<file path="src/rtl/muldiv_unit_if.sv">
// Operand/result bundle between the issuing pipeline stage and muldiv_unit.
// No latency of its own; flow control is start/busy/done, carried as plain signals.
interface muldiv_unit_if #(
   parameter int WIDTH = 32
);
   logic             start;
   logic [1:0]       op;
   logic [WIDTH-1:0] a;
   logic [WIDTH-1:0] b;
   logic             busy;
   logic             done;
   logic [WIDTH-1:0] hi;
   logic [WIDTH-1:0] lo;
   logic             div_by_zero;

   modport master (
      output start, op, a, b,
      input  busy, done, hi, lo, div_by_zero
   );

   modport slave (
      input  start, op, a, b,
      output busy, done, hi, lo, div_by_zero
   );
endinterface

</file>
<file path="src/rtl/muldiv_unit.sv">
// Iterative radix-2 MULT/MULTU/DIV/DIVU into HI/LO; signed ops need MULDIV_SIGNED_EN.
// Latency: fixed WIDTH+2 cycles from the start cycle to the one-cycle done pulse.
// Backpressure: busy high in RUN/FIX, start ignored then; start in the done cycle launches at once.
module muldiv_unit #(
   parameter int WIDTH = 32,
   parameter int CNT_W = 6
) (
   input  logic          clk,
   input  logic          rst,
   muldiv_unit_if.slave  io
);
   typedef enum logic [1:0] {S_IDLE, S_RUN, S_FIX, S_DONE} state_t;

   localparam logic [CNT_W-1:0] LAST_STEP = CNT_W'(WIDTH - 1);

   state_t             state, state_nxt;
   logic               launch;
   logic [CNT_W-1:0]   cnt;
   logic [WIDTH-1:0]   acc, q_reg, b_mag, a_lat;
   logic               is_div, b_zero, neg_q, neg_r;
   logic [WIDTH-1:0]   hi_q, lo_q;
   logic               dbz_q;

   logic               sgn, a_neg_in, b_neg_in;
   logic [WIDTH-1:0]   a_mag_in, b_mag_in;

`ifdef MULDIV_SIGNED_EN
   assign sgn = io.op[1];
`else
   logic unused_op_sign;
   assign unused_op_sign = io.op[1];
   assign sgn            = 1'b0;
`endif

   assign a_neg_in = sgn & io.a[WIDTH-1];
   assign b_neg_in = sgn & io.b[WIDTH-1];
   assign a_mag_in = a_neg_in ? -io.a : io.a;
   assign b_mag_in = b_neg_in ? -io.b : io.b;

   // One shift-add or restoring-subtract step; q_reg holds multiplier/dividend bits.
   logic [WIDTH:0]   mul_sum, div_shift;
   logic             div_ge;
   logic [WIDTH-1:0] div_acc;

   assign mul_sum   = {1'b0, acc} + {1'b0, (q_reg[0] ? b_mag : {WIDTH{1'b0}})};
   assign div_shift = {acc, q_reg[WIDTH-1]};
   assign div_ge    = div_shift >= {1'b0, b_mag};
   assign div_acc   = div_ge ? (div_shift[WIDTH-1:0] - b_mag) : div_shift[WIDTH-1:0];

   logic [2*WIDTH-1:0] prod;
   logic [WIDTH-1:0]   fix_hi, fix_lo;

   always_comb begin
      prod   = {acc, q_reg};
      fix_hi = '0;
      fix_lo = '0;
      if (neg_q) prod = -prod;
      if (b_zero) begin
         fix_hi = a_lat;
         fix_lo = '1;
      end else if (is_div) begin
         fix_hi = neg_r ? -acc : acc;
         fix_lo = neg_q ? -q_reg : q_reg;
      end else begin
         fix_hi = prod[2*WIDTH-1:WIDTH];
         fix_lo = prod[WIDTH-1:0];
      end
   end

   always_ff @(posedge clk or posedge rst) begin
      if (rst) state <= S_IDLE;
      else     state <= state_nxt;
   end

   always_comb begin
      state_nxt = state;
      launch    = 1'b0;
      io.busy   = 1'b0;
      io.done   = 1'b0;
      case (state)
         S_IDLE: begin
            if (io.start) begin
               launch    = 1'b1;
               state_nxt = S_RUN;
            end
         end
         S_RUN: begin
            io.busy = 1'b1;
            if (cnt == LAST_STEP) state_nxt = S_FIX;
         end
         S_FIX: begin
            io.busy   = 1'b1;
            state_nxt = S_DONE;
         end
         S_DONE: begin
            io.done = 1'b1;
            if (io.start) begin
               launch    = 1'b1;
               state_nxt = S_RUN;
            end else begin
               state_nxt = S_IDLE;
            end
         end
         default: state_nxt = S_IDLE;
      endcase
   end

   always_ff @(posedge clk or posedge rst) begin
      if (rst) begin
         cnt    <= '0;
         acc    <= '0;
         q_reg  <= '0;
         b_mag  <= '0;
         a_lat  <= '0;
         is_div <= 1'b0;
         b_zero <= 1'b0;
         neg_q  <= 1'b0;
         neg_r  <= 1'b0;
         hi_q   <= '0;
         lo_q   <= '0;
         dbz_q  <= 1'b0;
      end else if (launch) begin
         cnt    <= '0;
         acc    <= '0;
         q_reg  <= a_mag_in;
         b_mag  <= b_mag_in;
         a_lat  <= io.a;
         is_div <= io.op[0];
         b_zero <= io.op[0] & (io.b == '0);
         neg_q  <= a_neg_in ^ b_neg_in;
         neg_r  <= a_neg_in;
      end else if (state == S_RUN) begin
         cnt <= cnt + CNT_W'(1);
         if (is_div) begin
            acc   <= div_acc;
            q_reg <= {q_reg[WIDTH-2:0], div_ge};
         end else begin
            acc   <= mul_sum[WIDTH:1];
            q_reg <= {mul_sum[0], q_reg[WIDTH-1:1]};
         end
      end else if (state == S_FIX) begin
         hi_q  <= fix_hi;
         lo_q  <= fix_lo;
         dbz_q <= b_zero;
      end
   end

   assign io.hi          = hi_q;
   assign io.lo          = lo_q;
   assign io.div_by_zero = dbz_q;
endmodule

</file>
<file path="src/flat_wrapper.sv">
// flat-port wrapper written by rule: the top's interface ports become plain ports
module muldiv_unit_flat 
#(
   parameter int WIDTH = 32,
   parameter int CNT_W = 6
)
  (clk, rst, io_start, io_op, io_a, io_b, io_busy, io_done, io_hi, io_lo, io_div_by_zero);
  muldiv_unit_if #(.WIDTH(WIDTH)) io_i ();
  input  logic clk;
  input  logic rst;
  input wire logic [$bits(io_i.start)-1:0] io_start;
  input wire logic [$bits(io_i.op)-1:0] io_op;
  input wire logic [$bits(io_i.a)-1:0] io_a;
  input wire logic [$bits(io_i.b)-1:0] io_b;
  output wire logic [$bits(io_i.busy)-1:0] io_busy;
  output wire logic [$bits(io_i.done)-1:0] io_done;
  output wire logic [$bits(io_i.hi)-1:0] io_hi;
  output wire logic [$bits(io_i.lo)-1:0] io_lo;
  output wire logic [$bits(io_i.div_by_zero)-1:0] io_div_by_zero;
  assign io_i.start = io_start;
  assign io_i.op = io_op;
  assign io_i.a = io_a;
  assign io_i.b = io_b;
  assign io_busy = io_i.busy;
  assign io_done = io_i.done;
  assign io_hi = io_i.hi;
  assign io_lo = io_i.lo;
  assign io_div_by_zero = io_i.div_by_zero;
  muldiv_unit #(.WIDTH(WIDTH), .CNT_W(CNT_W)) u_core (.clk(clk), .rst(rst), .io(io_i));
endmodule
</file>
<file path="config.mk">
export PLATFORM = asap7
export DESIGN_NAME = muldiv_unit_flat
export DESIGN_NICKNAME = d
export VERILOG_FILES = /design/src/rtl/muldiv_unit_if.sv /design/src/rtl/muldiv_unit.sv /design/src/flat_wrapper.sv
export SDC_FILE = /design/constraint.sdc
export NUM_CORES = 1
export LEC_CHECK = 0
export BUFFER_PORTS_ARGS = -buffer_cell BUFx2_ASAP7_75t_R
export CORE_AREA = 1 1 22 22.2
export CORNER = TC
export DETAILED_ROUTE_END_ITERATION = 12
export DIE_AREA = 0 0 23 23.2
export GPL_ROUTABILITY_DRIVEN = 0
export GPL_TIMING_DRIVEN = 0
export PLACE_DENSITY = 0.75
export SLEW_MARGIN = 5
export SYNTH_ARGS = -nofsm -noshare
export SYNTH_HDL_FRONTEND = slang
export SYNTH_SLANG_ARGS = --single-unit
</file>
<file path="constraint.sdc">
# times in ps, capacitances in fF
create_clock -name clk -period 1100 [get_ports clk]
set_input_delay 275 -clock clk [delete_from_list [all_inputs] [get_ports clk]]
set_output_delay 275 -clock clk [all_outputs]
set_load 0.5 [all_outputs]
</file>
==> results of run 1 <==
-- metrics by stage --
stage / total power [uW] / cells / instance area (um2)
2_1_floorplan: 1963 / 2033 / 247.1
3_3_place_gp: 2185 / 2323 / 261.4
3_5_place_dp: 2199 / 2327 / 263.2
4_1_cts: 2395 / 2372 / 269.7
5_1_grt: 2484 / 2372 / 269.7
6_report: 2421 / 2372 / 269.7
-- power groups by stage --
stage                     combinational [uW]  clock [uW]  sequential, uW
final                                   1820         191             414
after global routing                    1860         199             420
after CTS                               1790         191             414
after detailed placement                1780           0             418
after global placement                  1770           0             420
after floorplan                         1550           0             411
-- kinds of logic after synthesis --
family	count (synthesis)	share of synthesized area
compound gates	528	0.2506
xor+xnor	147	0.09962
fa+ha+maj	34	0.01934
buf+inv	307	0.07618
flops	203	0.3230
other cells	1	0.0001836
simple gates	611	0.2311
-- routing by layer --
| layer | part of all wire | up-vias |
|---|---|---|
| M7 | 0 | - |
| M6 | 0.00044 | 0 |
| M5 | 0.024 | 2 |
| M4 | 0.15 | 183 |
| M3 | 0.50 | 1706 |
| M2 | 0.32 | 10820 |
| M1 | - | 6852 |
-- worst max-delay path, stage by stage (launching register included) --
cell and delay (ps):
DFFASRHQNx1_ASAP7_75t_R 76, BUFx3_ASAP7_75t_R 42, BUFx2_ASAP7_75t_R 42, BUFx2_ASAP7_75t_R 52, BUFx2_ASAP7_75t_R 55, BUFx2_ASAP7_75t_R 55, OR3x1_ASAP7_75t_R 48, FAx1_ASAP7_75t_R 41
INVx1_ASAP7_75t_R 27, AO21x1_ASAP7_75t_R 26, AO221x1_ASAP7_75t_R 36, AO32x1_ASAP7_75t_R 40, AO221x1_ASAP7_75t_R 40, OR4x1_ASAP7_75t_R 39, OA211x2_ASAP7_75t_R 42, OA222x2_ASAP7_75t_R 36
XOR2x2_ASAP7_75t_R 33, AO221x1_ASAP7_75t_R 25
-- cell usage after synthesis (all sizes together), types with 6 or more instances --
cell	number	area share
AND2	118	0.043
AND3	43	0.016
AND4	15	0.0064
AO21	123	0.045
AO22	12	0.0066
AO221	22	0.013
AO222	12	0.0088
AO32	23	0.011
AOI21	22	0.011
AOI211	6	0.0044
BUF	142	0.046
DFFASRHQN	203	0.32
INV	165	0.031
MAJ	32	0.018
NAND2	149	0.055
NOR2	48	0.018
OA21	170	0.073
OA211	90	0.044
OA22	6	0.0037
OA31	7	0.0064
OAI21	17	0.0083
OR2	71	0.026
OR3	112	0.041
OR4	32	0.014
OR5	14	0.0069
XNOR2	136	0.092
XOR2	11	0.0074
-- layout make-up --
type	instances	area (um2)	area share
plain buffers	142	10.85	0.04021
clock buffers	42	6.299	0.02335
clock inverters	3	0.2333	0.0008648
inverters	165	7.348	0.02724
multi-input cells	1320	143.1	0.5306
flip-flops and latches	203	76.95	0.2853
well taps	156	4.549	0.01686
tie cells	203	8.879	0.03292
repair buffers	138	11.52	0.04270
-- final timing paths --
check / depth (start not counted) / endpoint / startpoint
max: 17 / u_core.acc[23] / u_core.q_reg[0]
min reg2reg: 1 / u_core.io.lo[2] / u_core.io.lo[2]
max in group asynchronous: 4 / u_core.a_lat[13] / rst
max reg2reg: 17 / u_core.acc[23] / u_core.q_reg[0]
min in group asynchronous: 2 / u_core.acc[23] / rst
min: 1 / u_core.io.lo[2] / u_core.io.lo[2]
==> results.md, run 1 <==
* Number of buffers created by CTS at 27
* Die span in x at 23 um
* Die Y at 23.20 um
* Worst hold path type: reg2reg
* Buffer count from post-CTS setup fixing at 0
* Grt M2 use at 0.3345
* Number of port buffers at 134
* Worst endpoint required time at 1180 ps
* Highest-count cells in the layout ignoring fill and taps: 265 x BUFx2_ASAP7_75t_R, 203 x DFFASRHQNx1_ASAP7_75t_R, 203 x TIEHIx1_ASAP7_75t_R
* Number of DRC markers after the initial detailed-route iteration at 472
* Yosys synthesis warning count at 1
* H-tree depth at 1
* Power density over the cells at 8975 nW/um2
* M3 Track Usage GR at 0.3170
* Final hold slack at 60.01 ps
* Post-detailed-route via-to-cell ratio at 8.246
* Clock latency at the later pin of the worst-skew pair at 103 ps
* Most frequent standard cell in the layout excluding fill and tap cells: BUFx2_ASAP7_75t_R
* Number of top-level design ports at 136
* GR Util All Layers at 0.1479
* Seq cells post-synth at 203
* Fraction of the cycle the final worst path needs at 0.7210
* Clock share of power at 0.079
* Status: finished clean
* Initial Util at 0.5400
* Flip-flop cell with the highest count after synthesis: DFFASRHQNx1_ASAP7_75t_R
* Maximum Capacitance Violations at 0
* Flop pwr share at 0.171
* Layer with the highest usage: M2
* Wire length on M2 at 2153 um
* Half-perimeter wire length after placement at 5159 um
* Setup repair after global routing missed its margin: no
* Worst-case headroom to the max-slew limit at 0.6958
* Proportion of register bits with asynchronous set or reset after synthesis at 1.000
* Number of slew-limit violations in the final report at 0
* Power Internal at 1403 uW
* Length of routed M4 wiring at 1027 um
* Resized cells post-CTS at 0
* Highest Clock Rate at 1261 MHz
* Global-route wire length before repair at 9915 um
* Critical Path Start Type: flop
* Count of clock tree sinks at 203
* Number of nets still failing antenna checks after routing at 0
* Switching share of power at 0.4205
* Total net switching power at 1018 uW
* Fill count at 2481
* Die Area at 533.6 um2
* Num rows at 78
* Root buffer cell: BUFx4_ASAP7_75t_R
* Pin count of the biggest net entering global routing at 53
* Gate power share at 0.750
* Leftover overflow at the end of global routing at 0
* 1st-pass router iterations at 4
* Peak ir drop on the vdd network at 0.002608 V
* Post-synthesis area per instance at 0.1301 um2
* Setup-violating endpoint count in the final report at 0
* Sequential-to-total area share from yosys stat at 0.3230
* M3 wire length at 3395 um
* Final wirelength at 6742 um
* Clock transition at the register clock pins on the worst setup and hold paths after CTS at 17 ps
* Synthesis-to-finish area growth at 13.21%
* Syn Std Cell Area at 238.3 um2
* Vias in the first global route at 17380
* Clock Skew at 7.624 ps
* Worst Slack Setup Final at 306.9 ps
* Residual DRC at 0
* Leakage power at 0.2045 uW
* Endpoint kind of the worst setup timing path: flop
* Total inserted antenna cells at 0
* Largest fanout on the critical path at 10
* Mean routed wirelength per cell at 2.842 um
* Count of final hold-check violations at 0
* Maximum clock insertion buffer count at 3
* Register-to-register path setup slack at 307 ps
* Number of nets at the end of the flow at 2271
* Min cycle time layout at 793.1 ps
* Share of final-layout standard cells stronger than drive strength 1 at 0.4445
* Number of instances in the synthesized netlist at 1831
* Utilization of the core after routing at 0.6113
* Number of vias after detailed routing at 19560
* Count of different cell masters after synthesis at 46
* Data arrival time of the critical path at 873 ps
* Worst Setup Slack post-DPL at 322.6 ps
* M4 global-route usage at 0.04425
* Clock tree from TritonCTS: done
* Total negative slack at 0 ps
* Core region area at 441.2 um2
* Type of the worst setup path: reg2reg
* Number of buffers inserted for hold repair after clock tree synthesis at 0
* Actual slew at the worst max-slew pin at 97.34 ps
Note: power is estimated with default switching activity, not from simulation.
==> run 2: changes to the inputs <==
--- a/config.mk
+++ b/config.mk
@@ -5,14 +5,15 @@
 export SDC_FILE = /design/constraint.sdc
 export NUM_CORES = 1
 export LEC_CHECK = 0
+export ABC_AREA = 1
 export BUFFER_PORTS_ARGS = -buffer_cell BUFx2_ASAP7_75t_R
-export CORE_AREA = 1 1 22 22.2
+export CORE_AREA = 1 1 22.7 22.9
 export CORNER = TC
 export DETAILED_ROUTE_END_ITERATION = 12
-export DIE_AREA = 0 0 23 23.2
+export DIE_AREA = 0 0 23.7 23.9
 export GPL_ROUTABILITY_DRIVEN = 0
 export GPL_TIMING_DRIVEN = 0
-export PLACE_DENSITY = 0.75
+export PLACE_DENSITY = 0.78
 export SLEW_MARGIN = 5
 export SYNTH_ARGS = -nofsm -noshare
 export SYNTH_HDL_FRONTEND = slang
==> constraint.sdc (replaced) <==
# times in ps, capacitances in fF
create_clock -name clk -period 660 [get_ports clk]
set_input_delay 165 -clock clk [delete_from_list [all_inputs] [get_ports clk]]
set_output_delay 165 -clock clk [all_outputs]
set_load 0.5 [all_outputs]
==> results.md, run 2 <==
* Proportion of register bits with asynchronous set or reset after synthesis at 1.000 (unchanged)
* Yosys synthesis warning count at 1 (unchanged)
* Critical Path Start Type: flop
* Resized cells post-CTS at 0 (unchanged)
* Top cells by instance count after synthesis: 347 x INVx1_ASAP7_75t_R, 290 x NAND2x1_ASAP7_75t_R, 209 x NOR2x1_ASAP7_75t_R
* Clock Skew at 8.185 ps (+0.5610 ps)
* Number of DRC markers after the initial detailed-route iteration at 450 (-4.7%)
* Slowest stage delay, CP at 62 ps (-14 ps)
* Number of buffers inserted for hold repair after clock tree synthesis at 0 (unchanged)
* Global-route wire length before repair at 9925 um (+0.10%)
* Register-to-register path setup slack at 169 ps (-138 ps)
* Highest-count cells in the layout ignoring fill and taps: 346 x INVx1_ASAP7_75t_R, 290 x NAND2x1_ASAP7_75t_R, 216 x BUFx2_ASAP7_75t_R
* Actual slew at the worst max-slew pin at 171.1 ps (+73.72 ps)
* Count of clock tree sinks at 203 (unchanged)
* FF-to-FF path depth at 15 (-2)
* Total inserted antenna cells at 0 (unchanged)
* Min cycle time layout at 536.1 ps
* Library cell with the largest summed area after synthesis: DFFASRHQNx1_ASAP7_75t_R
* Worst setup path startpoint: u_core.state[0]
* Number of buffers created by CTS at 14 (-48%)
* Highest Clock Rate at 1865 MHz
* Residual DRC at 0 (unchanged)
* Most frequent standard cell in the layout excluding fill and tap cells: INVx1_ASAP7_75t_R
* Endpoint kind of the worst setup timing path: output port
* Most instantiated library cell after synthesis: INVx1_ASAP7_75t_R
* Cells along the critical path: INVx1, NOR2x1, NOR2x1, BUFx2, BUFx2, INVx1, BUFx2
* Post-detailed-route via-to-cell ratio at 7.534 (-8.6%)
* Sum of buffers and inverters on the critical path at 5 (-1)
* Wire length on M2 at 2245 um (+4.3%)
* Count of different cell masters after synthesis at 39 (-15%)
* Leading cell types by total area after synthesis: DFFASRHQNx1_ASAP7_75t_R 30%, NAND2x1_ASAP7_75t_R 10%, OAI21x1_ASAP7_75t_R 9.5%
* M3 wire length at 3305 um (-2.7%)
* Setup repair after global routing missed its margin: no
* Cell depth of the worst min-delay path at 1 (unchanged)
* Synthesis-to-finish area growth at 11.73%
* Seq cells post-synth at 203 (unchanged)
* Synth top area share at 0.3026 (-0.02040)
* Sequential-to-total area share from yosys stat at 0.3026 (-0.02040)
* Post-synthesis area per instance at 0.1214 um2 (-6.7%)
* Count of final hold-check violations at 0 (unchanged)
* Destination of the worst register-to-register timing path: u_core.acc[27]
* Root buffer cell: BUFx8_ASAP7_75t_R
* Die Y at 23.90 um (+3.0%)
* Maximum clock insertion buffer count at 3 (unchanged)
* Number of vias after detailed routing at 19710 (+0.77%)
* Number of nets at the end of the flow at 2520 (+11%)
* Length of routed M4 wiring at 850 um (-17%)
* GR Util All Layers at 0.1395 (-0.008425)
* H-tree depth at 1 (unchanged)
* Hold path endpoint: u_core.io.lo[6]
* Worst-case headroom to the max-slew limit at 0.4654 (-0.2304)
* Cell type group with the largest total delay on the critical path: buffers and inverters
* Buffer count from post-CTS setup fixing at 0 (unchanged)
* Clock tree from TritonCTS: done
* Vias in the first global route at 17880 (+2.9%)
* Maximum Capacitance Violations at 0 (unchanged)
* Leftover overflow at the end of global routing at 0 (unchanged)
* Number of top-level design ports at 136 (unchanged)
* CP max-delay cell: DFFASRHQNx1_ASAP7_75t_R
* Number of instances in the synthesized netlist at 2095 (+14%)
* Clock transition at the register clock pins on the worst setup and hold paths after CTS at 17 ps (about the same)
* Largest fanout on the critical path at 10 (unchanged)
* 1st-pass router iterations at 4 (unchanged)
* Number of nets still failing antenna checks after routing at 0 (unchanged)
* Die span in x at 23.70 um (+3.0%)
* Final wirelength at 6595 um (-2.2%)
* Number of port buffers at 134 (unchanged)
* Pin count of the biggest net entering global routing at 74 (+40%)
* Flip-flop cell with the highest count after synthesis: DFFASRHQNx1_ASAP7_75t_R
* Syn Std Cell Area at 254.3 um2 (+6.7%)
* Initial Util at 0.5438 (+0.003786)
* Die Area at 566.4 um2 (+6.2%)
* Mean routed wirelength per cell at 2.521 um (-11%)
* Reg2reg start: u_core.q_reg[0]
* Worst hold path type: reg2reg
* CP most frequent cell: BUFx2_ASAP7_75t_R
* Worst endpoint required time at 495 ps (-685 ps)
* Setup-violating endpoint count in the final report at 0 (unchanged)
* Type of the worst setup path: reg2out
* Number of slew-limit violations in the final report at 0 (unchanged)
* Data arrival time of the critical path at 371 ps (-502 ps)
* Clock latency at the later pin of the worst-skew pair at 86 ps (-17 ps)
* Core region area at 467.7 um2 (+6.0%)
* Num rows at 80 (+2.6%)
* Half-perimeter wire length after placement at 5480 um (+6.2%)
* Total negative slack at 0 ps (unchanged)
* Worst hold path startpoint: u_core.io.lo[6]
* Fraction of the cycle the final worst path needs at 0.8122
* Status: finished clean
* Share of final-layout standard cells stronger than drive strength 1 at 0.2064 (-0.2381)
==> run 2: cell types whose count changed in the layout (fill, tap and decap cells not counted), sizes merged, moves of 61 or more <==
cell	before	now
AOI22	0	66
OA21	170	58
NOR2	48	217
BUF	322	261
XOR2	11	79
AOI21	22	129
OR3	112	12
OR2	71	3
XNOR2	136	22
INV	168	354
NAND2	149	297
OAI21	17	207
OA211	90	0
==> run 2: cells by family after synthesis <==
| family | after synthesis | share of synthesized area |
|---|---|---|
| other | 1 | 0.0001720 |
| adders and majority gates | 4 | 0.002637 |
| and+or+nand+nor | 689 | 0.2476 |
| buffers and inverters | 458 | 0.09596 |
| AOI/OAI and AO/OA | 639 | 0.2872 |
| DFF | 203 | 0.3026 |
| xor gates and xnor gates | 101 | 0.06380 |
==> run 2: worst reg2reg max path, stage delays in order (launching register included) <==
cell and delay [ps]:
DFFASRHQNx1_ASAP7_75t_R 66, BUFx4f_ASAP7_75t_R 31, BUFx6f_ASAP7_75t_R 28, BUFx4f_ASAP7_75t_R 32, NOR2x1_ASAP7_75t_R 25, INVx1_ASAP7_75t_R 15
FAx1_ASAP7_75t_R 41, AOI211x1_ASAP7_75t_R 46, NOR2x1_ASAP7_75t_R 39, NAND3x1_ASAP7_75t_R 28, NAND2x1_ASAP7_75t_R 35, NAND2x1_ASAP7_75t_R 25
NAND3x1_ASAP7_75t_R 20, AOI21x1_ASAP7_75t_R 18, AOI21x1_ASAP7_75t_R 20, OAI21x1_ASAP7_75t_R 11
==> run 2: worst max-delay path by stage <==
stage                           end  slack, ps  cells after the start
floorplan           u_core.a_lat[0]        225                      1
global placement    u_core.b_mag[5]        121                      2
detailed placement   u_core.acc[19]        180                     15
CTS                         io_busy        118                      7
global route                io_busy        110                      7
finish                      io_busy        124                      7
==> run 2: layout make-up <==
| cell class | count | area, um2 |
|---|---|---|
| Sequential cell | 203 | 76.95 |
| Tap cell | 160 | 4.666 |
| Tie cell | 203 | 8.879 |
| Multi-Input combinational cell | 1433 | 152.9 |
| Fill cell | 2494 | 183.5 |
| Inverter | 351 | 15.54 |
| Clock inverter | 5 | 0.9769 |
| Clock buffer | 18 | 4.651 |
| Buffer | 107 | 8.938 |
| Timing Repair Buffer | 136 | 10.64 |
==> run 2: routing by layer <==
| layer | GRT usage | share of wire |
|---|---|---|
| M5 | 0.02488 | 0.029 |
| M3 | 0.2969 | 0.50 |
| M4 | 0.03282 | 0.13 |
| M7 | 0 | 0 |
| M6 | 0 | 0 |
| M2 | 0.3235 | 0.34 |
==> run 2: through the flow <==
stage	hold slack, ps	worst slack, ps	instances	utilization	instance area (um2)
finish	57.99	123.9	2616	0.6076	284.2
global route	59.79	109.5	2616	0.6076	284.2
CTS	58.12	118.1	2616	0.6076	284.2
detailed placement	58.48	180.0	2593	0.5955	278.6
global placement	58.50	121.0	2591	0.5935	277.6
floorplan	56.65	225.1	2297	-	263.2
Power of run 2 is not shown: default switching activity piles up to over one toggle a cycle in this logic, so the estimate is an artifact.
==> run 3: changes to the inputs <==
--- a/config.mk
+++ b/config.mk
@@ -13,7 +13,7 @@
 export DIE_AREA = 0 0 23.7 23.9
 export GPL_ROUTABILITY_DRIVEN = 0
 export GPL_TIMING_DRIVEN = 0
-export PLACE_DENSITY = 0.78
+export PLACE_DENSITY = 0.75
 export SLEW_MARGIN = 5
 export SYNTH_ARGS = -nofsm -noshare
 export SYNTH_HDL_FRONTEND = slang
==> constraint.sdc (replaced) <==
# times in ps, capacitances in fF
create_clock -name clk -period 500 [get_ports clk]
set_input_delay 125 -clock clk [delete_from_list [all_inputs] [get_ports clk]]
set_output_delay 125 -clock clk [all_outputs]
set_load 0.5 [all_outputs]
==> results.md, run 3 (synthesis results as in run 2) <==
* Status: finished clean
* Die Area at 566.4 um2 (unchanged)
* Number of nets still failing antenna checks after routing at 0 (unchanged)
* Half-perimeter wire length after placement at 5443 um (-0.68%)
* Global-route wire length before repair at 9731 um (-2.0%)
* Worst setup path startpoint: u_core.q_reg[0]
* Worst endpoint required time at 576 ps (+81 ps)
* Most frequent standard cell in the layout excluding fill and tap cells: INVx1_ASAP7_75t_R
* Endpoint kind of the worst setup timing path: flop
* GR Util All Layers at 0.1371 (-0.002362)
* Largest fanout on the critical path at 10 (unchanged)
* Worst hold path startpoint: u_core.io.div_by_zero
* Setup repair after global routing missed its margin: no
* Reg2reg start: u_core.q_reg[0]
* Synthesis-to-finish area growth at 11.66% (about the same)
* Die Y at 23.90 um (unchanged)
* Pin count of the biggest net entering global routing at 77 (+4.1%)
* Highest-count cells in the layout ignoring fill and taps: 346 x INVx1_ASAP7_75t_R, 290 x NAND2x1_ASAP7_75t_R, 217 x BUFx2_ASAP7_75t_R
* Setup-violating endpoint count in the final report at 0 (unchanged)
* Clock latency at the later pin of the worst-skew pair at 87 ps (about the same)
* Share of final-layout standard cells stronger than drive strength 1 at 0.2068 (+0.0004072)
* Post-detailed-route via-to-cell ratio at 7.489 (-0.60%)
* Num rows at 80 (unchanged)
* M4 global-route usage at 0.02708 (-0.005744)
* Number of vias after detailed routing at 19590 (-0.60%)
* Leftover overflow at the end of global routing at 0 (unchanged)
* Register-to-register path setup slack at 15 ps (-154 ps)
* Root buffer cell: BUFx8_ASAP7_75t_R
* Number of buffers inserted for hold repair after clock tree synthesis at 0 (unchanged)
* Maximum Capacitance Violations at 0 (unchanged)
* Number of DRC markers after the initial detailed-route iteration at 333 (-26%)
* Worst hold path type: reg2reg
* Initial Util at 0.5438 (unchanged)
* H-tree depth at 1 (unchanged)
* Layer with the highest usage: M2
* Residual DRC at 0 (unchanged)
* Min cycle time layout at 484.6 ps
* Critical Path Start Type: flop
* Fraction of the cycle the final worst path needs at 0.9692
* Grt M2 use at 0.3265 (+0.003045)
* Cell depth of the worst min-delay path at 1 (unchanged)
* Hold path endpoint: u_core.io.div_by_zero
* M3 Track Usage GR at 0.2937 (-0.003120)
* Clock transition at the register clock pins on the worst setup and hold paths after CTS at 18 ps (about the same)
* Number of port buffers at 134 (unchanged)
* Vias in the first global route at 17400 (-2.7%)
* Highest Clock Rate at 2064 MHz
* Final wirelength at 6529 um (-1.0%)
* Worst-case headroom to the max-slew limit at 0.5204 (+0.05496)
* Clock Skew at 9.206 ps (+1.021 ps)
* Maximum clock insertion buffer count at 3 (unchanged)
* Destination of the worst register-to-register timing path: u_core.acc[27]
* 1st-pass router iterations at 4 (unchanged)
* Number of top-level design ports at 136 (unchanged)
* Total negative slack at 0 ps (unchanged)
* Type of the worst setup path: reg2reg
* Count of final hold-check violations at 0 (unchanged)
* Mean routed wirelength per cell at 2.496 um (-1.0%)
* Data arrival time of the critical path at 560 ps (+189 ps)
* Number of buffers created by CTS at 14 (unchanged)
* Utilization of the core after routing at 0.6072 (about the same)
* Number of nets at the end of the flow at 2520 (unchanged)
* Number of slew-limit violations in the final report at 0 (unchanged)
* Core region area at 467.7 um2 (unchanged)
* Die span in x at 23.70 um (unchanged)
* Clock tree from TritonCTS: done
* Count of clock tree sinks at 203 (unchanged)
* Actual slew at the worst max-slew pin at 153.5 ps (-17.59 ps)
* Final cell count without fillers at 2616 (unchanged)
* FF-to-FF path depth at 15 (unchanged)
* Placed instance count at 2593 (unchanged)
* Buffer count from post-CTS setup fixing at 0 (unchanged)
* Total inserted antenna cells at 0 (unchanged)
[run 3: metrics by stage]
stage               setup WS, ps  hold slack, ps  cell area [um2]
CTS                        4.892           58.47            284.0
global placement          -5.504           58.36            277.6
floorplan                  74.48           56.65            263.2
global route               4.819           59.44            284.0
finish                     15.42           57.60            284.0
detailed placement         21.52           58.61            278.6
[run 3: final cells by class]
class                   instances  area [um2]
inverters                     351       15.54
fillers                      2497       183.7
plain buffers                 107       8.952
multi-input cells            1433       153.0
clock inverters                 3      0.5395
tie cells                     203       8.879
repair buffers                136       10.64
well taps                     160       4.666
flip-flops and latches        203       76.95
clock buffers                  20       4.826
[run 3: worst max-delay path by stage]
stage | to | slack [ps] | depth (start not counted)
after global placement | u_core.b_mag[5] | -6 | 2
after floorplan | u_core.acc[19] | 74 | 15
final | u_core.acc[27] | 15 | 15
after global routing | u_core.acc[27] | 5 | 15
after detailed placement | u_core.acc[31] | 22 | 14
after CTS | io_busy | 5 | 7
[run 3: layer usage]
| metal | routed length, um | up-vias |
|---|---|---|
| M7 | 0 | - |
| M6 | 0 | 0 |
| M5 | 151 | 0 |
| M4 | 763 | 116 |
| M3 | 3274 | 1334 |
| M2 | 2340 | 10880 |
| M1 | - | 7262 |
[run 3: worst max-delay path, stage by stage (launching register included)]
cell and delay, ps:
DFFASRHQNx1_ASAP7_75t_R 64, BUFx4f_ASAP7_75t_R 30, BUFx6f_ASAP7_75t_R 26, BUFx4f_ASAP7_75t_R 31, NOR2x1_ASAP7_75t_R 22, INVx1_ASAP7_75t_R 15
FAx1_ASAP7_75t_R 40, AOI211x1_ASAP7_75t_R 40, NOR2x1_ASAP7_75t_R 39, NAND3x1_ASAP7_75t_R 29, NAND2x1_ASAP7_75t_R 35, NAND2x1_ASAP7_75t_R 25
NAND3x1_ASAP7_75t_R 20, AOI21x1_ASAP7_75t_R 17, AOI21x1_ASAP7_75t_R 19, OAI21x1_ASAP7_75t_R 11
[run 3: repair_timing]
action	in CTS	in global routing
hold endpoints to repair	0	0
pin swaps	0	1
resized for setup	1	1
setup endpoints to repair	1	3
Power of run 3 is left out for the same reason.
